Note: the PDK is modified. The flow below ran on ASAP7 with modified .lib files, in which the cells' delays, pin capacitances and power were randomly rescaled. The results are therefore not those of the original ASAP7. The other PDK files (.lef, .gds, wire RC) are unchanged.

**src/rtl/zl_dvb_s_derand.sv**
```systemverilog
// DVB-S receive energy-dispersal removal: superframe lock on the inverted sync byte,
// PRBS derandomisation, sync restoration and a single-register req/ack output stage.
module zl_dvb_s_derand #(
   parameter int unsigned PKT_LEN  = 188,
   parameter int unsigned MISS_MAX = 3
) (
   input  logic       clk,
   input  logic       rst_n,
   input  logic [7:0] data_in,
   input  logic       data_in_req,
   output logic       data_in_ack,
   output logic [7:0] data_out,
   output logic       data_out_sop,
   output logic       data_out_req,
   input  logic       data_out_ack,
   output logic       locked
);

   localparam int unsigned POS_W   = $clog2(PKT_LEN);
   localparam int unsigned MISS_W  = 4;
   localparam int unsigned PRBS_W  = 15;
   localparam logic [PRBS_W-1:0] PRBS_INIT = 15'h00A9;
   localparam logic [7:0] SYNC     = 8'h47;
   localparam logic [7:0] SYNC_INV = 8'hB8;

   if (MISS_MAX < 1 || MISS_MAX > 15) begin : g_bad_miss
      $error("MISS_MAX must be in 1..15");
   end
   if (PKT_LEN < 2) begin : g_bad_len
      $error("PKT_LEN must be at least 2");
   end

   typedef enum logic [1:0] {
      SEARCH = 2'd0,
      VERIFY = 2'd1,
      LOCKED = 2'd2
   } state_t;

   // Advance the 1+x^14+x^15 generator by eight bits; first feedback bit lands in the MSB.
   function automatic logic [PRBS_W+7:0] prbs_byte(input logic [PRBS_W-1:0] r_in);
      logic [PRBS_W-1:0] r;
      logic [7:0]        b;
      logic              fb;
      r = r_in;
      b = '0;
      for (int i = 0; i < 8; i++) begin
         fb = r[13] ^ r[14];
         b  = {b[6:0], fb};
         r  = {r[13:0], fb};
      end
      return {r, b};
   endfunction

   state_t              state, state_nx;
   logic [POS_W-1:0]    pos, pos_nx, pos_inc;
   logic [2:0]          pkt, pkt_nx, pkt_inc;
   logic [MISS_W-1:0]   miss, miss_nx;
   logic [PRBS_W-1:0]   prbs, prbs_nx;
   logic [PRBS_W+7:0]   prbs_step;
   logic [7:0]          dout_nx;
   logic                sop_nx;
   logic                req_nx;
   logic                locked_nx;
   logic                ack_en;
   logic                xfer;
   logic                pos_last;
   logic [7:0]          sync_exp;
   logic                sync_good;

   // Free-running discard while hunting; back-pressure only once bytes are forwarded.
   assign data_in_ack = ack_en && ((state != LOCKED) || !data_out_req || data_out_ack);
   assign xfer        = data_in_req && data_in_ack;

   assign pos_last  = (pos == POS_W'(PKT_LEN - 1));
   assign pos_inc   = pos_last ? '0 : pos + POS_W'(1);
   assign pkt_inc   = pos_last ? pkt + 3'd1 : pkt;
   assign sync_exp  = (pkt == 3'd0) ? SYNC_INV : SYNC;
   assign sync_good = (data_in == sync_exp);
   assign prbs_step = prbs_byte(prbs);

   // Next-state, counters, PRBS and output-register loading.
   always_comb begin
      state_nx  = state;
      pos_nx    = pos;
      pkt_nx    = pkt;
      miss_nx   = miss;
      prbs_nx   = prbs;
      dout_nx   = data_out;
      sop_nx    = data_out_sop;
      req_nx    = data_out_req && !data_out_ack;
      locked_nx = locked;

      if (xfer) begin
         case (state)
            SEARCH: begin
               if (data_in == SYNC_INV) begin
                  state_nx = VERIFY;
                  pos_nx   = POS_W'(1);
                  pkt_nx   = 3'd0;
               end
            end

            VERIFY: begin
               pos_nx = pos_inc;
               pkt_nx = pkt_inc;
               if (pos == '0) begin
                  if (sync_good && pkt == 3'd0) begin
                     state_nx  = LOCKED;
                     prbs_nx   = PRBS_INIT;
                     miss_nx   = '0;
                     locked_nx = 1'b1;
                     dout_nx   = SYNC;
                     sop_nx    = 1'b1;
                     req_nx    = 1'b1;
                  end else if (!sync_good && data_in == SYNC_INV) begin
                     pos_nx = POS_W'(1);
                     pkt_nx = 3'd0;
                  end else if (!sync_good) begin
                     state_nx = SEARCH;
                     pos_nx   = '0;
                     pkt_nx   = 3'd0;
                  end
               end
            end

            LOCKED: begin
               pos_nx = pos_inc;
               pkt_nx = pkt_inc;
               if (pos == '0) begin
                  // Sync slots never consume a scrambling byte but keep the generator in step.
                  prbs_nx = (pkt == 3'd0) ? PRBS_INIT : prbs_step[PRBS_W+7:8];
                  if (!sync_good && miss == MISS_W'(MISS_MAX - 1)) begin
                     state_nx  = SEARCH;
                     locked_nx = 1'b0;
                     miss_nx   = '0;
                     pos_nx    = '0;
                     pkt_nx    = 3'd0;
                     prbs_nx   = PRBS_INIT;
                  end else begin
                     miss_nx = sync_good ? '0 : miss + MISS_W'(1);
                     dout_nx = SYNC;
                     sop_nx  = 1'b1;
                     req_nx  = 1'b1;
                  end
               end else begin
                  prbs_nx = prbs_step[PRBS_W+7:8];
                  dout_nx = data_in ^ prbs_step[7:0];
                  sop_nx  = 1'b0;
                  req_nx  = 1'b1;
               end
            end

            default: begin
               state_nx = SEARCH;
            end
         endcase
      end
   end

   // State and datapath registers.
   always_ff @(posedge clk or negedge rst_n) begin
      if (!rst_n) begin
         state        <= SEARCH;
         pos          <= '0;
         pkt          <= 3'd0;
         miss         <= '0;
         prbs         <= PRBS_INIT;
         data_out     <= 8'h00;
         data_out_sop <= 1'b0;
         data_out_req <= 1'b0;
         locked       <= 1'b0;
         ack_en       <= 1'b0;
      end else begin
         state        <= state_nx;
         pos          <= pos_nx;
         pkt          <= pkt_nx;
         miss         <= miss_nx;
         prbs         <= prbs_nx;
         data_out     <= dout_nx;
         data_out_sop <= sop_nx;
         data_out_req <= req_nx;
         locked       <= locked_nx;
         ack_en       <= 1'b1;
      end
   end

endmodule
```
**config.mk**
```make
export PLATFORM = asap7
export DESIGN_NAME = zl_dvb_s_derand
export DESIGN_NICKNAME = d
export VERILOG_FILES = /design/src/rtl/zl_dvb_s_derand.sv
export SDC_FILE = /design/constraint.sdc
export NUM_CORES = 1
export LEC_CHECK = 0
export BUFFER_PORTS_ARGS = -buffer_cell BUFx3_ASAP7_75t_R
export CAP_MARGIN = 20
export CORE_MARGIN = 2.5
export CORE_UTILIZATION = 55
export CORNER = WC
export DETAILED_ROUTE_END_ITERATION = 8
export HOLD_SLACK_MARGIN = 2.0
export PLACE_DENSITY_LB_ADDON = 0.25
export SLEW_MARGIN = 0
export SYNTH_ARGS = -nofsm -noshare
export SYNTH_HDL_FRONTEND = slang
export SYNTH_SLANG_ARGS = --single-unit
export WC_NLDM_LIB_FILES = /design/modified/asap7sc7p5t_AO_RVT_SS_nldm_211120.lib /design/modified/asap7sc7p5t_INVBUF_RVT_SS_nldm_220122.lib /design/modified/asap7sc7p5t_OA_RVT_SS_nldm_211120.lib /design/modified/asap7sc7p5t_SIMPLE_RVT_SS_nldm_211120.lib /design/modified/asap7sc7p5t_SEQ_RVT_SS_nldm_220123.lib
```
**constraint.sdc**
```tcl
# times in ps, capacitances in fF
create_clock -name clk -period 650 [get_ports clk]
set_input_delay 32.5 -clock clk [delete_from_list [all_inputs] [get_ports clk]]
set_output_delay 32.5 -clock clk [all_outputs]
set_load 0.5 [all_outputs]
```
**asap7_excerpts/config.mk**
```make
# Excerpt of asap7/config.mk
# The design's config.mk overrides what is set with ?=.
export DONT_USE_CELLS          = *x1p*_ASAP7* *xp*_ASAP7*
export DONT_USE_CELLS          += SDF* ICG*
export IO_PLACER_H             ?= M4
export IO_PLACER_V             ?= M5
export PLACE_DENSITY ?= 0.60
export MIN_ROUTING_LAYER       ?= M2
export MIN_CLK_ROUTING_LAYER   ?= M4
export MAX_ROUTING_LAYER       ?= M7
```
**asap7_excerpts/tech.lef**
```lef
# Excerpt of asap7/lef/asap7_tech_1x_201209.lef
LAYER M1
  TYPE ROUTING ;
  DIRECTION VERTICAL ;
  PITCH 0.036 ;
  WIDTH 0.018 ;
END M1
LAYER M2
  TYPE ROUTING ;
  DIRECTION HORIZONTAL ;
  WIDTH 0.018 ;
  PITCH 0.045 0.036 ;
END M2
LAYER M3
  TYPE ROUTING ;
  DIRECTION VERTICAL ;
  PITCH 0.036 ;
  WIDTH 0.018 ;
END M3
LAYER M4
  TYPE ROUTING ;
  DIRECTION HORIZONTAL ;
  PITCH 0.048 ;
  WIDTH 0.024 ;
END M4
LAYER M5
  TYPE ROUTING ;
  DIRECTION VERTICAL ;
  PITCH 0.048 ;
  WIDTH 0.024 ;
END M5
LAYER M6
  TYPE ROUTING ;
  DIRECTION HORIZONTAL ;
  PITCH 0.064 ;
  WIDTH 0.032 ;
END M6
LAYER M7
  TYPE ROUTING ;
  DIRECTION VERTICAL ;
  PITCH 0.064 ;
  WIDTH 0.032 ;
  TYPE ROUTING ;
  DIRECTION VERTICAL ;
END M7
# Excerpt of asap7/lef/asap7sc7p5t_28_R_1x_220121a.lef
SITE asap7sc7p5t
  CLASS CORE ;
  SIZE 0.054 BY 0.270 ;
END asap7sc7p5t
```
**asap7_excerpts/setRC.tcl**
```tcl
# Excerpt of asap7/setRC.tcl
# Resistance in kohm and capacitance in fF, per um of wire. Final timing uses extracted values instead.
set_layer_rc -layer M2 -resistance 4.62311E-02 -capacitance 1.84542E-01
set_layer_rc -layer M3 -resistance 3.63251E-02 -capacitance 1.53955E-01
set_layer_rc -layer M4 -resistance 2.03083E-02 -capacitance 1.89434E-01
set_layer_rc -layer M5 -resistance 1.93005E-02 -capacitance 1.71593E-01
set_layer_rc -layer M6 -resistance 1.18619E-02 -capacitance 1.76146E-01
set_layer_rc -layer M7 -resistance 1.25311E-02 -capacitance 1.47030E-01
set_wire_rc -signal -resistance 3.23151E-02 -capacitance 1.73323E-01
set_wire_rc -clock -resistance 5.13971E-02 -capacitance 1.44549E-01
```
**asap7_excerpts/modified/cells.lib**
```liberty
/* Modified .lib (not the original ASAP7 values) */
/* An excerpt, not the whole library; the values are the modified ones that the flow read. It holds,
   for a selection of cell families, the type with the most total area after synthesis of run 1. It
   also covers part of the worst setup path after layout of run 1. Delay tables are given for some
   arcs of that path, cut to the rows and columns near its slews and loads. Where several tables fit
   an arc's edges, the slowest sets its delay; tables that set no delay on this path are left out.
   The other tables are samples, cut to their first index points. All files have the units and
   conditions of the first. Other cells, attributes and tables are omitted. */
/* /design/modified/asap7sc7p5t_AO_RVT_SS_nldm_211120.lib (modified) */
library (asap7sc7p5t_AO_RVT_SS_nldm_211120) {
  delay_model : table_lookup;
  capacitive_load_unit (1,ff);
  leakage_power_unit : "1pW";
  time_unit : "1ps";
  voltage_unit : "1V";
  nom_voltage : 0.63;
  lu_table_template (delay_template_7x7_x1) {
    variable_1 : input_net_transition;
    variable_2 : total_output_net_capacitance;
  }
  cell (AO22x1_ASAP7_75t_R) {
    area : 0.13122;
    leakage_power () {
      value : 1948.05;
    }
    pin (Y) {
      direction : output;
      function : "(A1 * A2) + (B1 * B2)";
      timing () {
        related_pin : "A1";
        timing_sense : positive_unate;
        timing_type : combinational;
        cell_rise (delay_template_7x7_x1) {
          index_1 ("5, 10");
          index_2 ("0.72, 1.44, 2.88");
          values ( \
            "26.9863, 32.0126, 40.8716", \
            "28.1872, 33.213, 42.0696" \
          );
        }
      }
    }
    pin (A1) {
      direction : input;
      capacitance : 0.371734;
    }
    pin (A2) {
      direction : input;
      capacitance : 0.407327;
    }
    pin (B1) {
      direction : input;
      capacitance : 0.395697;
    }
    pin (B2) {
      direction : input;
      capacitance : 0.423058;
    }
  }
}
/* /design/modified/asap7sc7p5t_INVBUF_RVT_SS_nldm_220122.lib (modified) */
library (asap7sc7p5t_INVBUF_RVT_SS_nldm_211120) {
  lu_table_template (delay_template_7x7_x1) {
    variable_1 : input_net_transition;
    variable_2 : total_output_net_capacitance;
  }
  cell (BUFx2_ASAP7_75t_R) {
    area : 0.0729;
    leakage_power () {
      value : 3092.88;
    }
    pin (Y) {
      direction : output;
      function : "A";
      timing () {
        related_pin : "A";
        timing_sense : positive_unate;
        timing_type : combinational;
        cell_rise (delay_template_7x7_x1) {
          index_1 ("5, 10, 20");
          index_2 ("1.44, 2.88, 5.76");
          values ( \
            "20.746, 25.2491, 33.4606", \
            "22.3586, 26.8818, 35.0088", \
            "25.4124, 29.8948, 38.1139" \
          );
        }
      }
    }
    pin (A) {
      direction : input;
      capacitance : 0.5065;
    }
  }
  cell (INVx1_ASAP7_75t_R) {
    area : 0.04374;
    leakage_power () {
      value : 664.729;
    }
    pin (Y) {
      direction : output;
      function : "!A";
      timing () {
        related_pin : "A";
        timing_sense : negative_unate;
        timing_type : combinational;
        cell_rise (delay_template_7x7_x1) {
          index_1 ("5, 10");
          index_2 ("0.72, 1.44, 2.88");
          values ( \
            "11.9232, 17.548, 28.6544", \
            "14.0466, 19.7101, 30.8293" \
          );
        }
      }
    }
    pin (A) {
      direction : input;
      capacitance : 0.526677;
    }
  }
}
/* /design/modified/asap7sc7p5t_OA_RVT_SS_nldm_211120.lib (modified) */
library (asap7sc7p5t_OA_RVT_SS_nldm_211120) {
  lu_table_template (delay_template_7x7_x1) {
    variable_1 : input_net_transition;
    variable_2 : total_output_net_capacitance;
  }
  power_lut_template (power_template_7x7_x1) {
    variable_1 : input_transition_time;
    variable_2 : total_output_net_capacitance;
  }
  cell (OAI22x1_ASAP7_75t_R) {
    area : 0.1458;
    leakage_power () {
      value : 3035.5;
    }
    pin (Y) {
      direction : output;
      function : "(!A1 * !A2) + (!B1 * !B2)";
      timing () {
        related_pin : "A1";
        timing_sense : negative_unate;
        timing_type : combinational;
        cell_rise (delay_template_7x7_x1) {
          index_1 ("5, 10");
          index_2 ("0.72, 1.44, 2.88");
          values ( \
            "15.2529, 19.9731, 29.218", \
            "16.4348, 21.2063, 30.5199" \
          );
        }
      }
      internal_power () {
        related_pin : "B2";
        when : "(!A1 * A2 * !B1)";
        rise_power (power_template_7x7_x1) {
          index_1 ("5, 10, 20");
          index_2 ("0.72, 1.44");
          values ( \
            "0.151161, 0.15164", \
            "0.149318, 0.149563", \
            "0.147777, 0.147254" \
          );
        }
      }
    }
    pin (A1) {
      direction : input;
      capacitance : 0.966646;
    }
    pin (A2) {
      direction : input;
      capacitance : 1.10229;
    }
    pin (B1) {
      direction : input;
      capacitance : 0.882171;
    }
    pin (B2) {
      direction : input;
      capacitance : 1.0177;
    }
  }
}
/* /design/modified/asap7sc7p5t_SIMPLE_RVT_SS_nldm_211120.lib (modified) */
library (asap7sc7p5t_SIMPLE_RVT_SS_nldm_211120) {
  lu_table_template (delay_template_7x7_x1) {
    variable_1 : input_net_transition;
    variable_2 : total_output_net_capacitance;
  }
  power_lut_template (power_template_7x7_x1) {
    variable_1 : input_transition_time;
    variable_2 : total_output_net_capacitance;
  }
  cell (AND2x2_ASAP7_75t_R) {
    area : 0.08748;
    leakage_power () {
      value : 3816.8;
    }
    pin (Y) {
      direction : output;
      function : "(A * B)";
      timing () {
        related_pin : "B";
        timing_sense : positive_unate;
        timing_type : combinational;
        cell_rise (delay_template_7x7_x1) {
          index_1 ("5, 10, 20, 40");
          index_2 ("1.44, 2.88");
          values ( \
            "23.7975, 28.6292", \
            "25.1959, 30.0257", \
            "27.933, 32.7496", \
            "33.2813, 38.0782" \
          );
        }
      }
    }
    pin (A) {
      direction : input;
      capacitance : 0.487771;
    }
    pin (B) {
      direction : input;
      capacitance : 0.534523;
    }
  }
  cell (NAND2x1_ASAP7_75t_R) {
    area : 0.08748;
    leakage_power () {
      value : 958.706;
    }
    pin (Y) {
      direction : output;
      function : "(!A) + (!B)";
      timing () {
        related_pin : "A";
        timing_sense : negative_unate;
        timing_type : combinational;
        cell_rise (delay_template_7x7_x1) {
          index_1 ("5, 10");
          index_2 ("0.72, 1.44");
          values ( \
            "10.4164, 13.7193", \
            "11.5605, 14.8918" \
          );
        }
      }
    }
    pin (A) {
      direction : input;
      capacitance : 0.739919;
    }
    pin (B) {
      direction : input;
      capacitance : 0.739555;
    }
  }
  cell (NOR2x1_ASAP7_75t_R) {
    area : 0.08748;
    leakage_power () {
      value : 1082.02;
    }
    pin (Y) {
      direction : output;
      function : "(!A * !B)";
      timing () {
        related_pin : "A";
        timing_sense : negative_unate;
        timing_type : combinational;
        cell_rise (delay_template_7x7_x1) {
          index_1 ("5, 10, 20");
          index_2 ("0.72, 1.44");
          values ( \
            "12.5502, 16.7353", \
            "14.0191, 18.2353", \
            "16.562, 20.8096" \
          );
        }
      }
    }
    pin (A) {
      direction : input;
      capacitance : 0.855587;
    }
    pin (B) {
      direction : input;
      capacitance : 0.869645;
    }
  }
  cell (OR3x1_ASAP7_75t_R) {
    area : 0.08748;
    leakage_power () {
      value : 1934.8;
    }
    pin (Y) {
      direction : output;
      function : "(A) + (B) + (C)";
      timing () {
        related_pin : "A";
        timing_sense : positive_unate;
        timing_type : combinational;
        cell_fall (delay_template_7x7_x1) {
          index_1 ("40, 80");
          index_2 ("2.88, 5.76, 11.52");
          values ( \
            "71.514, 89.038, 121.399", \
            "82.909, 100.623, 132.984" \
          );
        }
      }
    }
    pin (A) {
      direction : input;
      capacitance : 0.52172;
    }
    pin (B) {
      direction : input;
      capacitance : 0.485358;
    }
    pin (C) {
      direction : input;
      capacitance : 0.485853;
    }
  }
  cell (OR4x1_ASAP7_75t_R) {
    area : 0.10206;
    pin (Y) {
      direction : output;
      function : "(A) + (B) + (C) + (D)";
      timing () {
        related_pin : "C";
        timing_sense : positive_unate;
        timing_type : combinational;
        cell_fall (delay_template_7x7_x1) {
          index_1 ("40, 80, 160");
          index_2 ("0.72, 1.44, 2.88");
          values ( \
            "70.2383, 77.3596, 88.7844", \
            "77.4774, 84.7161, 96.2062", \
            "87.5229, 95.0996, 107.195" \
          );
        }
      }
    }
    pin (A) {
      direction : input;
      capacitance : 0.526289;
    }
    pin (B) {
      direction : input;
      capacitance : 0.484386;
    }
    pin (C) {
      direction : input;
      capacitance : 0.48056;
    }
    pin (D) {
      direction : input;
      capacitance : 0.498699;
    }
  }
  cell (TIEHIx1_ASAP7_75t_R) {
    area : 0.04374;
    leakage_power () {
      value : 1.03824;
    }
    pin (H) {
      direction : output;
      function : "1";
    }
  }
  cell (XNOR2x2_ASAP7_75t_R) {
    area : 0.16038;
    leakage_power () {
      value : 3148.76;
    }
    pin (Y) {
      direction : output;
      function : "(A * B) + (!A * !B)";
      internal_power () {
        related_pin : "B";
        when : "!A";
        rise_power (power_template_7x7_x1) {
          index_1 ("5, 10");
          index_2 ("1.44, 2.88");
          values ( \
            "0.193566, 0.196328", \
            "0.191795, 0.194499" \
          );
        }
      }
    }
    pin (A) {
      direction : input;
      capacitance : 0.667621;
    }
    pin (B) {
      direction : input;
      capacitance : 0.635505;
    }
  }
  cell (XOR2x2_ASAP7_75t_R) {
    area : 0.16038;
    pin (Y) {
      direction : output;
      function : "(A * !B) + (!A * B)";
      timing () {
        related_pin : "B";
        timing_sense : negative_unate;
        timing_type : combinational;
        when : "A";
        cell_rise (delay_template_7x7_x1) {
          index_1 ("40, 80, 160");
          index_2 ("1.44, 2.88, 5.76");
          values ( \
            "38.9566, 42.8349, 49.5409", \
            "45.3947, 49.2632, 55.9808", \
            "54.5002, 58.4126, 65.1183" \
          );
        }
      }
    }
    pin (A) {
      direction : input;
      capacitance : 0.626969;
    }
    pin (B) {
      direction : input;
      capacitance : 0.666855;
    }
  }
}
/* /design/modified/asap7sc7p5t_SEQ_RVT_SS_nldm_220123.lib (modified) */
library (asap7sc7p5t_SEQ_RVT_SS_nldm_220123) {
  lu_table_template (delay_template_7x7) {
    variable_1 : input_net_transition;
    variable_2 : total_output_net_capacitance;
  }
  power_lut_template (passive_power_template_7x1) {
    variable_1 : input_transition_time;
  }
  cell (DFFASRHQNx1_ASAP7_75t_R) {
    area : 0.37908;
    leakage_power () {
      value : 4204.61;
    }
    pin (QN) {
      direction : output;
      function : "IQN";
      timing () {
        related_pin : "CLK";
        timing_sense : non_unate;
        timing_type : rising_edge;
        cell_fall (delay_template_7x7) {
          index_1 ("40, 80, 160");
          index_2 ("2.88, 5.76, 11.52");
          values ( \
            "111.693, 131.403, 162.811", \
            "122.304, 142.034, 173.447", \
            "137.338, 157.07, 188.503" \
          );
        }
      }
    }
    pin (CLK) {
      direction : input;
      capacitance : 0.316807;
      internal_power () {
        when : "(!D * !RESETN * !SETN * !QN)";
        rise_power (passive_power_template_7x1) {
          index_1 ("5, 10");
          values ( \
            "0.191041, 0.189626" \
          );
        }
      }
    }
    pin (D) {
      direction : input;
      capacitance : 0.385302;
    }
    pin (RESETN) {
      direction : input;
      capacitance : 0.513938;
    }
    pin (SETN) {
      direction : input;
      capacitance : 0.749279;
    }
    ff (IQN,IQNN) {
      clear : "!SETN";
      clocked_on : "CLK";
      next_state : "!D";
      preset : "!RESETN";
    }
  }
}
```
The following results are with the modified .lib, not the original.
### Word-level counts from Yosys, hierarchy flattened

Cells that the tools add are included.

| storage, ports and cells | value |
|---|---|
| bits in registers | 44 |
| latch bits | 0 |
| RAM bits | 0 |
| ROM bits | 0 |
| input bits | 12 |
| word-level logic and storage cells | 117 |
| memories | 0 |

| cells by class | value |
|---|---|
| add/subtract/negate cells | 3 |
| multiply operators | 0 |
| div/mod/pow operators | 0 |
| order comparisons | 0 |
| equal/unequal tests | 15 |
| shift-type cells | 0 |
| multiplexer cells | 58 |
| bitwise gates (word level) | 9 |
| reductions and logical operators | 22 |

Operators with widths:

| kind | count |
|---|---|
| $mux W8 | 13 |
| $mux W15 | 5 |
| $pmux W15 S2 | 1 |
| $mux W3 | 8 |
| $pmux W8 S3 | 1 |
| $mux W4 | 5 |
| $eq A8 B8 Y1 const B | 2 |
| $pmux W8 S2 | 1 |
| $mux W2 | 7 |
| $ne A2 B2 Y1 const B | 6 |
| $mux W1 | 11 |
| $reduce_and A5 Y1 | 2 |
| $ne A3 B3 Y1 const B | 3 |
| $pmux W3 S3 | 1 |
| $add A8 B1 Y8 const B | 1 |
| $eq A8 B8 Y1 | 1 |
| $logic_not A8 Y1 | 1 |
| $pmux W4 S2 | 1 |
| $xor A1 B1 Y1 | 8 |
| $xor A8 B8 Y8 | 1 |
| $reduce_and A7 Y1 | 1 |
| $logic_and A1 B1 Y1 | 6 |
| $pmux W1 S2 | 3 |
| $pmux W2 S3 | 1 |
| 14 further kinds | 17 |

### Logic depth before layout (Yosys ltp)

Gate-level depths: netlist of run 1.

| depth | value |
|---|---|
| depth in word-level cells | 9 |
| gate-level depth with buffers | 8 |

### Worst setup path before layout of run 1

Ideal clock, no wire load.

| timing path | value |
|---|---|
| kind | register to register |
| start | register pos[3] |
| end | register pkt[1] |
| arrival time | 415.5 ps |
| data required time | 618.3 ps |
| path slack | 202.8 ps |
| stages on the path, launching flop included | 6 |
| period minus slack after synthesis | 447.2 ps |
| cell sequence | DFFASRHQNx1 > OR3x1 > OR4x1 > OR5x1 > XOR2x2 > AND2x2 |

| between the ends | value |
|---|---|
| longest elaborated chain between the ends | 7 |
| elaborated cells on any way between the ends | 10 |
| classes of those cells | eq/ne: 1; mux: 8; reduce/logical: 1 |

RTL lines:

| item | line | source |
|---|---|---|
| start, declared | 55 | `logic [POS_W-1:0] pos, pos_nx, pos_inc;` |
| start signal, assigned | 175 | `pos <= pos_nx;` |
| $eq A8 B8 Y1 | 74 | `assign pos_last = (pos == POS_W'(PKT_LEN - 1));` |
| $mux W3 | 76 | `assign pkt_inc = pos_last ? pkt + 3'd1 : pkt;` |
| $mux W3 | 118 | `end else if (!sync_good) begin` |
| $mux W3 | 115 | `end else if (!sync_good && data_in == SYNC_INV) begin` |
| $mux W3 | 107 | `if (sync_good && pkt == 3'd0) begin` |
| $mux W3 | 106 | `if (pos == '0) begin` |
| $pmux W3 S3 * | 94 | `case (state)` |
| end signal, assigned | 176 | `pkt <= pkt_nx;` |
| end, declared | 56 | `logic [2:0] pkt, pkt_nx, pkt_inc;` |

Mark *: on every way between the ends. The rest lies on a longest branch, timed or not.
A chain may end at the register's enable or synchronous reset.

### Worst setup path after layout of run 1

Same ends and word-level chain as after synthesis.

### The excerpt's cells in the synthesized netlist of run 1

Cells by type:

| cell type | count | area of all instances (sq um) |
|---|---|---|
| DFFASRHQNx1 | 44 | 16.680 |
| XNOR2x2 | 15 | 2.406 |
| OAI22x1 | 13 | 1.895 |
| INVx1 | 29 | 1.268 |
| NAND2x1 | 12 | 1.050 |
| OR3x1 | 10 | 0.875 |
| AND2x2 | 8 | 0.700 |
| AO22x1 | 5 | 0.656 |
| XOR2x2 | 4 | 0.642 |
| NOR2x1 | 6 | 0.525 |
| OR4x1 | 5 | 0.510 |
| BUFx2 | 4 | 0.292 |
| TIEHIx1 | 1 | 0.044 |
| types not in the excerpt (20) | 71 | 8.048 |
| total | 227 | 35.590 |

### Worst setup path after layout of run 1, arc by arc

Loads are pin plus wire capacitance. Wire resistance can move a delay away from a plain table lookup.

| start of the path | value |
|---|---|
| kind | register to register |
| launch clock arrival | 65.3 ps |

Arc by arc:

| cell type | arc | transitions | wire delay to the input (ps) | slew at the input (ps) | fanout | load capacitance (fF) | cell delay (ps) | output arrival (ps) |
|---|---|---|---|---|---|---|---|---|
| DFFASRHQNx1 | CLK->QN | rise->fall | 0.0 | 45.3 | 5 | 3.17 | 115.0 | 180.3 |
| OR3x1 | A->Y | fall->fall | 0.2 | 60.9 | 4 | 2.89 | 77.5 | 258.0 |
| OR4x1 | C->Y | fall->fall | 0.2 | 47.0 | 3 | 2.50 | 86.9 | 345.0 |
| OR5x1 | E->Y | fall->fall | 0.4 | 47.2 | 4 | 3.10 | 109.8 | 455.3 |
| XOR2x2 | B->Y | fall->rise | 0.5 | 59.2 | 1 | 0.69 | 40.0 | 495.7 |
| AND2x2 | B->Y | rise->rise | 0.1 | 10.1 | 1 | 0.48 | 22.0 | 517.8 |

| end of the path | value |
|---|---|
| arrival time | 517.8 ps |
| data required time | 687.4 ps |
| path slack | 169.5 ps |

The following results are with the modified .lib, not the original.
==> flow_results.org, run 1 <==
** Run status
- The flow ran to the end, and the final reports show no timing, DRC or antenna violations.

** STA
- Worst Hold Slack :: 5.63 ps
- The clock arrives with 6.92 ps of skew.
- Number of endpoints failing setup at the final stage :: 0
- After layout, the worst setup slack is 170 ps.
- Slew Limit Headroom :: 0.426
- The final number of max-transition violations is 0.
- Based on the critical path, the design can be clocked at up to 2080 MHz.
- Final hold viol count :: 0
- At the pin with the least slew margin, the transition time is 184 ps.
- The routed design could run at a clock period as short as 480 ps.
- Setup total negative slack on the finished layout was measured at 0 ps.
- Unrepaired setup endpoints after global routing :: no
- Dividing the final minimum period by the clock period gives 0.739.

** Route
- Amount of wire on M3 after detailed routing :: 314 µm
- Post-route ant nets :: 0
- Iteration-0 DRC Markers :: 77
- In the routed layout, each cell is associated on average with a via count of 6.55.
- Summed over all layers, the routed wires come to 638 µm.
- For this block, the via count after detailed routing is 2366.
- After detailed routing, the M4 layer carries 66 µm of wire.
- After detailed routing, the average wire length per cell comes to 1.77 µm.
- DRC errors left :: 0
- Routed length on M2 :: 230 µm
- Drt pass-1 iters :: 2

** Logic synthesis
- The synthesized design contains 44 register bits.
- Synthesis warning total :: 1
- Fraction of the mapped netlist area in compound gates :: 0.197
- Most used DFF post-synth :: DFFASRHQNx1_ASAP7_75t_R
- After technology mapping, the gate count stands at 227.
- Async set or reset register ratio after synthesis :: 1.00
- Of the total synthesized cell area, the portion taken by XOR and XNOR cells is 0.0856.
- Mean instance size in the synthesized netlist :: 0.157 µm²
- The share of the Yosys chip area taken by registers is 0.469.
- Post-synthesis cell type count :: 33
- Summed instance area of the synthesized netlist :: 35.6 µm²
- Adder-cell area share of the yosys netlist :: 0
- Post-synthesis share of cell area spent on and, or, nand and nor gates :: 0.190
- By area, the combinational part of the netlist is dominated by compound AO/OA/AOI/OAI gates.

** Setup path
- Family with the most delay on the worst path :: simple AND/OR/NAND/NOR gates
- Top fanout value on the critical path :: 5
- Type of destination of the critical path :: register
- Required @ worst endpoint :: 687 ps
- Element type at the critical path start :: register
- For the worst setup path, the data arrival time is 518 ps.
- The critical path contains buffers and inverters numbering 0 combined.
- Among all stages on the critical path, the largest delay is contributed by DFFASRHQNx1_ASAP7_75t_R.
- Cell Chain, Critical Path :: OR3x1 > OR4x1 > OR5x1 > XOR2x2 > AND2x2
- In this design, the stage delay of the slowest critical-path cell is 115 ps.
- Type of the worst setup path :: register to register

** Floorplan
- The initial utilization of the core area, before any placement, comes to 0.569.
- The die is 13.0 µm tall.
- The floorplan step defined a die boundary enclosing 170 µm².
- In this run the standard cell core region covers 62.6 µm².
- Std cell rows :: 29
- Die boundary width :: 13.0 µm
- In this run the count of I/O pins placed on the die edge is 24.

** Clock network
- Post-cts sizing count :: 0
- Num Clock Sinks :: 44
- Buffer cell driving the clock tree root :: BUFx2_ASAP7_75t_R
- CTS tree :: done
- CTS max path bufs :: 2
- Post-CTS timing repair inserted 0 buffers for setup.
- In this run the number of H-tree levels came out at 2.
- For the worst-skew pair, the clock arrives at the later sink with an insertion delay of 66 ps.
- Number of CTS-inserted buffers :: 5
- Clock-pin slew was measured on the worst setup and hold paths at 45 ps.

** Cells and area
- After filler insertion, the fill cell instance count of the layout stands at 338.
- 0 antenna diodes ended up in the layout.
- The final layout contains 314 nets.
- Fraction of layout cells with a size suffix above 1 :: 0.307
- Share of the core filled with cells :: 0.669
- Most common cell after layout, fill and taps aside :: TIEHIx1_ASAP7_75t_R
- After the flow finishes, the layout carries non-filler instances totaling 361.
- In the layout the commonest cells are 45 x TIEHIx1_ASAP7_75t_R, 44 x DFFASRHQNx1_ASAP7_75t_R, 29 x INVx1_ASAP7_75t_R.
- Relative to the synthesized area, the layout overhead comes to 17.7%.

** Power and ir drop
- The share of total power dissipated in the clock network is 0.199.
- Fraction of power consumed by combinational cells :: 0.276
- Summed over all cells, the static leakage comes to 532 nW.
- Psw :: 0.0483 mW
- Switching fraction of total power :: 0.372
- Across the VDD grid, the largest voltage drop is 0.950 mV.
- In this run the power density over the cells is 3110 nW/µm².
- Internal power comes to 0.0812 mW.
- Of the total power, registers draw 0.525.

** Global route
- The first global-routing pass estimated 1060 µm of wire.
- In the global route stage, overall resource usage came out at 0.0478.
- Number of global-route vias before repair :: 2162
- Entering global routing, the biggest net connects 41 pins.
- For this run the aggregate overflow at the end of global routing stands at 0.

** Flow run
- The tool flagged a number of max-cap violations equal to 0.

** Place
- Summed over all nets, the half-perimeter wirelength after detailed placement is 489 µm.
- Including well taps, the total number of placed cells is 345.
- Setup slack after placement :: 176 ps
- Number of input and output port buffers inserted :: 23
- Global placement routability congestion :: 0.573

** Hold path
- The tightest min-delay check is of the input port to register type.
[kinds of logic (layout without fill, tap and decap cells)]
logic type | count (synthesis) | after routing
XOR/XNOR | 19 | 19
buffers and inverters | 37 | 69
flip-flops | 44 | 44
other | 1 | 45
AO/OA/AOI/OAI | 55 | 55
AND/OR/NAND/NOR | 71 | 71
[flip-flops by register name, summed over array words and instances, names as in the netlist]
| signal | count |
|---|---|
| data_out_req | 1 |
| prbs | 15 |
| data_out | 8 |
| ack_en | 1 |
| locked | 1 |
| miss | 4 |
| pkt | 3 |
| pos | 8 |
| state | 2 |
| data_out_sop | 1 |
[repair_timing]
item	CTS	global route
endpoints found under the hold margin	46	0
hold buffers	8	0
endpoints found under the setup margin	0	0
[power groups by stage]
stage | logic [mW] | clock network (mW) | registers (mW)
after floorplan | 0.0340 | 0 | 0.0666
after global placement | 0.0347 | 0 | 0.0694
after detailed placement | 0.0349 | 0 | 0.0697
after CTS | 0.0356 | 0.0264 | 0.0682
after global routing | 0.0383 | 0.0283 | 0.0692
final | 0.0359 | 0.0259 | 0.0683
[final timing paths]
kind | startpoint | end | slack, ps | depth (start not counted)
hold / removal | data_in[0] | data_out[0] | 6 | 4
hold reg to reg | data_out[0] | data_out[0] | 77 | 1
setup reg to reg | pos[3] | pkt[1] | 170 | 5
setup / recovery | pos[3] | pkt[1] | 170 | 5
min in group asynchronous | rst_n | prbs[3] | 22 | 5
max in group asynchronous | rst_n | locked | 540 | 5
[tightest hold or removal path, cell delays in order]
cell,delay (ps)
BUFx2_ASAP7_75t_R,17
BUFx3_ASAP7_75t_R,19
XNOR2x2_ASAP7_75t_R,20
AOI22x1_ASAP7_75t_R,10
[metrics by stage]
| step | power (mW) | area, µm² |
|---|---|---|
| floorplan | 0.101 | 37.5 |
| global placement | 0.104 | 40.5 |
| detailed placement | 0.105 | 40.5 |
| CTS | 0.130 | 41.9 |
| global route | 0.136 | 41.9 |
| finish | 0.130 | 41.9 |
[metal layers]
layer  global-route usage  vias up  part of all wire
M5                 0.0160        0             0.041
M4                 0.0140       22              0.10
M1                      -      897                 -
M3                 0.0929      134              0.49
M6                      0        0                 0
M7                      0        -                 0
M2                  0.109     1313              0.36
[Yosys cell counts (4+ instances only)]
| cell type | count | area, µm² |
|---|---|---|
| AND2x2_ASAP7_75t_R | 8 | 0.700 |
| AO22x1_ASAP7_75t_R | 5 | 0.656 |
| AOI21x1_ASAP7_75t_R | 4 | 0.467 |
| XOR2x2_ASAP7_75t_R | 4 | 0.642 |
| OA22x2_ASAP7_75t_R | 4 | 0.583 |
| AND3x1_ASAP7_75t_R | 7 | 0.612 |
| AOI22x1_ASAP7_75t_R | 4 | 0.583 |
| OAI21x1_ASAP7_75t_R | 6 | 0.700 |
| OR4x1_ASAP7_75t_R | 5 | 0.510 |
| NAND2x1_ASAP7_75t_R | 12 | 1.05 |
| DFFASRHQNx1_ASAP7_75t_R | 44 | 16.7 |
| OA211x2_ASAP7_75t_R | 4 | 0.467 |
| OR3x1_ASAP7_75t_R | 10 | 0.875 |
| NOR2x1_ASAP7_75t_R | 6 | 0.525 |
| XNOR2x2_ASAP7_75t_R | 15 | 2.41 |
| OR5x1_ASAP7_75t_R | 4 | 0.467 |
| OR2x2_ASAP7_75t_R | 7 | 0.612 |
| OAI22x1_ASAP7_75t_R | 13 | 1.90 |
| INVx1_ASAP7_75t_R | 29 | 1.27 |
| BUFx2_ASAP7_75t_R | 4 | 0.292 |
| AO21x1_ASAP7_75t_R | 7 | 0.612 |
| OA21x2_ASAP7_75t_R | 4 | 0.408 |
[layout make-up]
class                   instances  area, µm²  area share
clock buffers                   6      0.569      0.0136
tie cells                      45       1.97      0.0470
well taps                      58       1.69      0.0404
repair buffers                 31       2.60      0.0620
inverters                      30       1.37      0.0327
clock inverters                 2      0.175     0.00418
multi-input cells             145       16.8       0.402
flip-flops and latches         44       16.7       0.398
Note: power is estimated with default switching activity, not from simulation.
==> inputs of run 2 (changes only) <==
--- a/config.mk
+++ b/config.mk
@@ -8,7 +8,7 @@
 export BUFFER_PORTS_ARGS = -buffer_cell BUFx3_ASAP7_75t_R
 export CAP_MARGIN = 20
 export CORE_MARGIN = 2.5
-export CORE_UTILIZATION = 55
+export CORE_UTILIZATION = 54
 export CORNER = WC
 export DETAILED_ROUTE_END_ITERATION = 8
 export HOLD_SLACK_MARGIN = 2.0
==> constraint.sdc (replaced) <==
# times in ps, capacitances in fF
create_clock -name clk -period 390 [get_ports clk]
set_input_delay 19.5 -clock clk [delete_from_list [all_inputs] [get_ports clk]]
set_output_delay 19.5 -clock clk [all_outputs]
set_load 0.5 [all_outputs]
The following results are with the modified .lib, not the original.
==> run 2 against run 1 <==
  * The run now ends with negative setup slack unresolved
  * Critical path type unchanged
  * Critical endpoint is now pos[7]
  * Sequential share of layout area down 4.0 points
  * Largest cell class unchanged
  * Sequential power up 55%
  * Highest routed layer unchanged
  * First-iteration DRC count down 30%
  * Die area up 1.1%
  * Register-to-register slack worse by 200 ps
  * Maximum frequency up 14%
  * Core utilization up 6.9 points
  * Global-route usage up 0.21 points
  * Non-clock buffer count up 56
  * Hold slack better by 8.7 ps
  * Clock power up 69%
==> flow_results.org, run 2 (same netlist as run 1, synthesis figures left out) <==
** Setup path
- The setup slack of the worst register-to-register path was -32 ps (was 170 ps).
- Top fanout value on the critical path :: 4 (was 5)
- Reg-to-reg critical path endpoint :: pos[7] (was pkt[1])
- The arrival time at the worst endpoint came to 460 ps (was 518 ps).
- Element type at the critical path start :: register (unchanged)
- R2R depth :: 6 (was 5)
- Cell Chain, Critical Path :: INVx5 > AND3x2 > OR5x1 > OR4x2 > XOR2x2 > AND2x2 (was OR3x1 > OR4x1 > OR5x1 > XOR2x2 > AND2x2)
- Type of destination of the critical path :: register (unchanged)
- Crit path largest cell delay :: 114 ps (was 115 ps)
- Type of the worst setup path :: register to register (unchanged)
- Start of the worst register-to-register path :: state[1] (was pos[3])
- The worst-path cell with the longest stage delay is DFFASRHQNx1_ASAP7_75t_R (unchanged).
- Required @ worst endpoint :: 428 ps (was 687 ps)

** Clock network
- The latest clock arrival within the worst-skew pair is 66 ps (about the same).
- The clock-pin slew on the worst setup and hold paths was 44 ps (was 45 ps).
- The number of buffers added by the clock tree synthesis step was 5 (unchanged).
- CTS tree :: done (unchanged)
- The H-tree level count came to 2 (unchanged).
- The clock tree buffer depth came to 2 (unchanged).
- Num Clock Sinks :: 44 (unchanged)
- The cell at the root of the clock tree is BUFx2_ASAP7_75t_R (unchanged).

** STA
- The final number of max-transition violations is 0 (unchanged).
- Worst path setup slack after routing :: -32.4 ps (was 170 ps)
- The headroom to the max-slew limit was 0.348 (was 0.426).
- Period utilization :: 1.08 (was 0.739)
- The number of hold violations in the final report is 0 (unchanged).
- Worst Tran Pin Value :: 209 ps (was 184 ps)
- The post-route setup TNS came to -131 ps (was 0 ps).
- Maximum operating frequency :: 2370 MHz (was 2080 MHz)
- Unrepaired setup endpoints after global routing :: yes (was no)
- The worst setup skew after layout was 7.65 ps (was 6.92 ps).
- The count of endpoints failing setup in the final report was 8 (was 0).
- The final critical path time including I/O delays and setup is 422 ps (was 480 ps).

** Power and ir drop
- Static Leak :: 708 nW (was 532 nW)
- Max IR drop VDD :: 1.65 mV (was 0.950 mV)
- Power per Cell Area :: 5090 nW/µm² (was 3110 nW/µm²)
- The sum of internal, switching and leakage power came to 0.237 mW (was 0.130 mW).

** Cells and area
- Most flops, register :: prbs (unchanged)
- The number of flip-flops in the largest register came to 15 (unchanged).
- The final standard cell utilization of the core came to 0.738 (was 0.669).
- Area added between synthesis and finish :: 30.6% (was 17.7%)
- Final layout net count :: 370 (was 314)
- Fraction of layout cells with a size suffix above 1 :: 0.426 (was 0.307)
- Biggest regs: prbs: 15 flops, data_out: 8 flops, pos: 8 flops (unchanged).
- # fillers :: 293 (was 338)
- The antenna cell count was 0 (unchanged).
- Area taken by multi-input logic gates :: 16.9 µm² (was 16.8 µm²)
- Highest-count cells in the layout ignoring fill and taps :: 58 x BUFx2_ASAP7_75t_R, 45 x TIEHIx1_ASAP7_75t_R, 44 x DFFASRHQNx1_ASAP7_75t_R (was 45 x TIEHIx1_ASAP7_75t_R, 44 x DFFASRHQNx1_ASAP7_75t_R, 29 x INVx1_ASAP7_75t_R)
- The most common cell after layout, fill and taps aside is BUFx2_ASAP7_75t_R (was TIEHIx1_ASAP7_75t_R).
- The area occupied by registers was 16.7 µm² (unchanged).

** Hold path
- Worst min-delay path startpoint :: data_out_ack (was data_in[0])
- Worst hold path endpoint :: data_out_req (was data_out[0])
- The type of the worst min-delay path is input port to register (unchanged).
- The number of stages on the worst hold path is 5 (was 4).

** Global route
- Overall track demand over capacity in global routing :: 0.0499 (was 0.0478)
- Global-route wire length before repair :: 1170 µm (was 1060 µm)
- Total congestion overflow after global routing :: 0 (unchanged)
- Number of global-route vias before repair :: 2439 (was 2162)
- Largest net degree at the start of global routing :: 45 (was 41)

** Run status
- Status :: complete, but fails checks (was complete, no violations)
- The checks that failed: negative setup slack.

** Route
- Iteration-0 DRC Markers :: 54 (was 77)
- The number of DRC violations after detailed routing was 0 (unchanged).
- The count of vias placed by the detailed router is 2646 (was 2366).
- Drt pass-1 iters :: 2 (unchanged)
- The via count normalized by instance count was 6.35 (was 6.55).
- Total Routed Length :: 707 µm (was 638 µm)
- Post-route ant nets :: 0 (unchanged)
- Mean routed wirelength per cell :: 1.70 µm (was 1.77 µm)

** Floorplan
- The row count was 29 (unchanged).
- The I/O pin total came to 24 (unchanged).
- The height of the die came to 13.1 µm (was 13.0 µm).
- Starting utilization of the core area :: 0.565 (was 0.569)
- The die footprint was 172 µm² (was 170 µm²).
- The horizontal extent of the die was 13.1 µm (was 13.0 µm).
- Core Box Area :: 63.0 µm² (was 62.6 µm²)

** Flow run
- The max-capacitance violation count came to 0 (unchanged).

** Place
- Global placement routability congestion :: 0.542 (was 0.573)
- The setup slack at placement came to -39.7 ps (was 176 ps).
- Number of input and output port buffers inserted :: 23 (unchanged)
- The placed wire-length estimate after detailed placement came to 538 µm (was 489 µm).
## run 2: cell count changes in the layout (fill, tap and decap cells not counted), sizes merged
cell	previous run	this run
INV	32	31
BUF	37	94
## run 2: what timing repair did
action / 4_1_cts / 5_1_grt
pin swaps: 9 / 11
gates resized for setup: 2 / 8
setup buffers: 5 / 3
setup endpoints to repair: 11 / 26
endpoints found under the hold margin: 53 / 0
hold buffers: 14 / 0
## run 2: stage by stage
step | area (µm²) | std cells | hold slack [ps]
6_report | 46.5 | 417 | 14.4
5_1_grt | 46.5 | 417 | 7.23
4_1_cts | 46.1 | 414 | 10.7
3_5_place_dp | 43.9 | 387 | 32.6
3_3_place_gp | 43.9 | 387 | 32.2
2_1_floorplan | 37.6 | 271 | -21.6
## run 2: worst max-delay path by stage
stage / start / endpoint / slack (ps)
after detailed placement: pos[3] / pkt[2] / -40
after global placement: pos[3] / pkt[2] / -29
after CTS: state[1] / pos[7] / -31
final: state[1] / pos[7] / -32
after global routing: state[1] / pos[7] / -40
after floorplan: pos[1] / pos[5] / -48
## run 2: area by class of cell
cell class                      count  area share
Multi-Input combinational cell    145       0.364
Sequential cell                    44       0.359
Timing Repair Buffer               87       0.153
Tie cell                           45      0.0423
Tap cell                           58      0.0364
Inverter                           30      0.0298
Clock buffer                        7      0.0147
Clock inverter                      1     0.00157
## run 2: layer usage
layer	GRT usage	routed length, µm	vias to the layer above
M2	0.116	265	1484
M1	-	-	1009
M6	0	0	0
M3	0.0987	365	129
M5	0.0135	21	0
M4	0.0135	55	24
M7	0	0	-
## run 2: worst max-delay path, delay by kind of cell, from the launching register on
family,cells,cell delay [ps]
simple gates,4,227
flops,1,114
xor+xnor,1,34
buf+inv,1,20
## run 2: power by group
group | internal (mW) | total, mW | switching [mW]
sequential | 0.0946 | 0.106 | 0.0112
clock | 0.0163 | 0.0438 | 0.0275
combinational | 0.0389 | 0.0871 | 0.0476
total | 0.150 | 0.237 | 0.0863
==> inputs of run 3 (changes only) <==
--- a/config.mk
+++ b/config.mk
@@ -8,7 +8,7 @@
 export BUFFER_PORTS_ARGS = -buffer_cell BUFx3_ASAP7_75t_R
 export CAP_MARGIN = 20
 export CORE_MARGIN = 2.5
-export CORE_UTILIZATION = 54
+export CORE_UTILIZATION = 45
 export CORNER = WC
 export DETAILED_ROUTE_END_ITERATION = 8
 export HOLD_SLACK_MARGIN = 2.0
The following results are with the modified .lib, not the original.
==> run 3 against run 2 <==
  * The flow still finishes with violations (negative setup slack)
  * Die area rose by 12%
  * Global-route usage fell by 0.47 points
  * Sequential cell count did not move
  * Maximum frequency rose by 2.0%
  * Critical path depth fell by 1
  * Cell count rose by 3.6%
  * Power rose by 0.61%
  * Largest power group unchanged
  * Highest routed layer unchanged
==> flow_results.org, run 3 (same netlist as run 1, synthesis figures left out) <==
** Run status
- Status: complete, but fails checks (unchanged).
- Violations in the final reports :: negative setup slack (unchanged)

** Cells and area
- Final layout net count :: 379 (was 370)
- The number of flip-flops in the largest register came to 15 (unchanged).
- Antenna diodes :: 0 (unchanged)
- The synthesis-to-layout area growth was 33.0% (was 30.6%).
- Biggest regs: prbs: 15 flops, data_out: 8 flops, pos: 8 flops (unchanged).
- The number of fill cells in the layout came to 426 (was 293).
- The area of combinational cells with multiple inputs was 17.0 µm² (was 16.9 µm²).
- Most flops, register :: prbs (unchanged)
- Combined flip-flop and latch cell area :: 16.7 µm² (unchanged)
- The final standard cell utilization of the core came to 0.622 (was 0.738).
- Fraction of layout cells with a size suffix above 1 :: 0.438 (was 0.426)
- The most common cell after layout, fill and taps aside is BUFx2_ASAP7_75t_R (unchanged).
- Highest-count cells in the layout ignoring fill and taps :: 66 x BUFx2_ASAP7_75t_R, 45 x TIEHIx1_ASAP7_75t_R, 44 x DFFASRHQNx1_ASAP7_75t_R (was 58 x BUFx2_ASAP7_75t_R, 45 x TIEHIx1_ASAP7_75t_R, 44 x DFFASRHQNx1_ASAP7_75t_R)

** STA
- Number of endpoints failing setup at the final stage :: 9 (was 8)
- Worst path setup slack after routing :: -24.2 ps (was -32.4 ps)
- Final hold viol count :: 0 (unchanged)
- Slew Limit Headroom :: 0.413 (was 0.348)
- Unrepaired setup endpoints after global routing :: yes (unchanged)
- The worst setup skew after layout was 6.05 ps (was 7.65 ps).
- The final number of max-transition violations came to 0 (unchanged).
- The post-route setup TNS is -107 ps (was -131 ps).
- The highest attainable clock frequency is 2410 MHz (was 2370 MHz).
- The slew at the pin closest to its max-slew limit was 188 ps (was 209 ps).
- The post-route clock period utilization was 1.06 (was 1.08).
- Clock period minus final worst setup slack :: 414 ps (was 422 ps)

** Route
- The number of DRC violations after detailed routing came to 0 (unchanged).
- The via count normalized by instance count came to 6.11 (was 6.35).
- Iteration-0 DRC Markers :: 68 (was 54)
- The count of vias placed by the detailed router came to 2639 (was 2646).
- The number of nets with antenna violations after detailed routing came to 0 (unchanged).
- The routed wire length on M4 was 53 µm (was 55 µm).
- Amount of wire on M3 after detailed routing :: 364 µm (was 365 µm)
- Mean routed wirelength per cell :: 1.68 µm (was 1.70 µm)
- The total detailed-routing wirelength is 725 µm (was 707 µm).
- The total routed wire length on the M2 layer was 280 µm (was 265 µm).
- The detailed-router iteration count before antenna repair was 4 (was 2).

** Setup path
- The maximum net fanout on the critical path is 4 (unchanged).
- Critical path data arrival time :: 453 ps (was 460 ps)
- Slowest library cell on the worst path :: DFFASRHQNx1_ASAP7_75t_R (unchanged)
- The data required time of the critical path came to 429 ps (was 428 ps).
- Element type at the critical path start :: register (unchanged)
- Type of destination of the critical path :: register (unchanged)
- Cell Chain, Critical Path: OR3x1 > OR4x1 > OR5x1 > XOR2x2 > AND2x2 (was INVx5 > AND3x2 > OR5x1 > OR4x2 > XOR2x2 > AND2x2).
- The launch point of the worst reg-to-reg path is pos[3] (was state[1]).
- The depth of the worst register-to-register path is 5 (was 6).
- The worst stage delay on the critical path is 100 ps (was 114 ps).
- Reg-to-reg critical path endpoint :: pkt[1] (was pos[7])
- Type of the worst setup path :: register to register (unchanged)
- Register-to-register path setup slack :: -24 ps (was -32 ps)

** Power and ir drop
- Power per Cell Area :: 5030 nW/µm² (was 5090 nW/µm²)
- The leakage power is 735 nW (was 708 nW).
- Max IR drop VDD :: 1.82 mV (was 1.65 mV)

** Hold path
- The worst hold path startpoint was data_out_ack (unchanged).
- The worst hold endpoint was data_out_req (unchanged).
- Number of instances on the worst hold path :: 5 (unchanged)
- Hold Path Class :: input port to register (unchanged)

** Global route
- M4 routing resource usage after global routing :: 0.0134 (was 0.0135)
- Overall track demand over capacity in global routing :: 0.0452 (was 0.0499)
- Global-route wire length before repair :: 1150 µm (was 1170 µm)
- M2 Track Usage GR :: 0.104 (was 0.116)
- The busiest metal layer after global routing is M2 (unchanged).
- Largest net degree at the start of global routing :: 42 (was 45)
- M3 usage :: 0.0865 (was 0.0987)
- Total congestion overflow after global routing :: 0 (unchanged)
- Number of global-route vias before repair :: 2381 (was 2439)

** Place
- Number of input and output port buffers inserted :: 23 (unchanged)
- The final RePlAce weighted congestion was 0.564 (was 0.542).
- Post-detail-place hpwl :: 535 µm (was 538 µm)
- Setup slack after placement :: -22.6 ps (was -39.7 ps)

** Clock network
- The latest clock arrival within the worst-skew pair is 66 ps (about the same).
- Level count of the clock H-tree :: 2 (unchanged)
- The clock tree buffer depth was 2 (unchanged).
- CTS tree :: done (unchanged)
- The number of buffers added by the clock tree synthesis step is 5 (unchanged).
- Buffer cell driving the clock tree root :: BUFx2_ASAP7_75t_R (unchanged)
- The clock-pin slew on the worst setup and hold paths was 45 ps (was 44 ps).
- The clock sink count was 44 (unchanged).

** Floorplan
- The die footprint came to 193 µm² (was 172 µm²).
- Num ports :: 24 (unchanged)
- Die outline height :: 13.9 µm (was 13.1 µm)
- The horizontal extent of the die came to 13.9 µm (was 13.1 µm).
- Core Box Area :: 76.0 µm² (was 63.0 µm²)
- The initial core utilization is 0.468 (was 0.565).
- The row count came to 32 (was 29).

** Flow run
- Reported max-cap violation count :: 0 (unchanged)
==> run 3: cell count changes in the layout (fill, tap and decap cells not counted) <==
cell,previous run,this run
BUFx2_ASAP7_75t_R,58,66
BUFx3_ASAP7_75t_R,29,32
BUFx4f_ASAP7_75t_R,2,0
AND4x1_ASAP7_75t_R,2,3
AND4x2_ASAP7_75t_R,4,3
INVx1_ASAP7_75t_R,28,29
INVx2_ASAP7_75t_R,1,0
INVx3_ASAP7_75t_R,1,0
INVx4_ASAP7_75t_R,0,1
NAND2x1_ASAP7_75t_R,11,10
NAND2x2_ASAP7_75t_R,1,2
==> run 3: what timing repair did <==
item	in CTS	in global routing
resized for setup	1	3
endpoints found under the hold margin	53	0
hold buffers	17	0
setup endpoints to repair	11	21
pin swaps	6	9
cloned	0	0
setup buffers	1	16
==> run 3: area by class of cell <==
| class | count | area share |
|---|---|---|
| Sequential cell | 44 | 0.352 |
| Tap cell | 64 | 0.0394 |
| Inverter | 30 | 0.0290 |
| Multi-Input combinational cell | 145 | 0.358 |
| Tie cell | 45 | 0.0416 |
| Clock buffer | 7 | 0.0139 |
| Timing Repair Buffer | 96 | 0.164 |
| Clock inverter | 1 | 0.00185 |
==> run 3: power breakdown <==
group	internal, mW	leakage [nW]	switching [mW]
sequential	0.0945	117	0.0109
combinational	0.0387	600	0.0488
clock	0.0159	18.3	0.0287
total	0.149	735	0.0884
==> run 3: metal layers <==
metal | up-vias | share of wire
M6 | 0 | 0
M5 | 0 | 0.036
M4 | 23 | 0.073
M1 | 1027 | -
M3 | 124 | 0.50
M7 | - | 0
M2 | 1465 | 0.39
==> run 3: worst max-delay path by stage <==
stage,from,cells past startpoint,end,slack (ps)
2_1_floorplan,pos[1],6,pos[5],-48
3_5_place_dp,state[1],6,pos[7],-23
5_1_grt,pos[4],5,pkt[2],-34
3_3_place_gp,state[1],6,pos[7],-16
4_1_cts,state[1],6,pos[7],-27
6_report,pos[3],5,pkt[1],-24
==> run 3: critical path, delay by kind of cell (launching register included) <==
kind	cells	cell delay, ps
flip-flops	1	100
AND/OR/NAND/NOR	4	248
XOR/XNOR	1	39
==> run 3: stage by stage <==
step	hold WS, ps	cells	instance area, µm²	total power [mW]
2_1_floorplan	-21.6	271	37.6	0.167
3_3_place_gp	31.9	390	43.9	0.188
4_1_cts	8.10	416	45.9	0.235
5_1_grt	6.08	432	47.3	0.249
6_report	9.27	432	47.3	0.238
3_5_place_dp	32.0	390	43.9	0.190
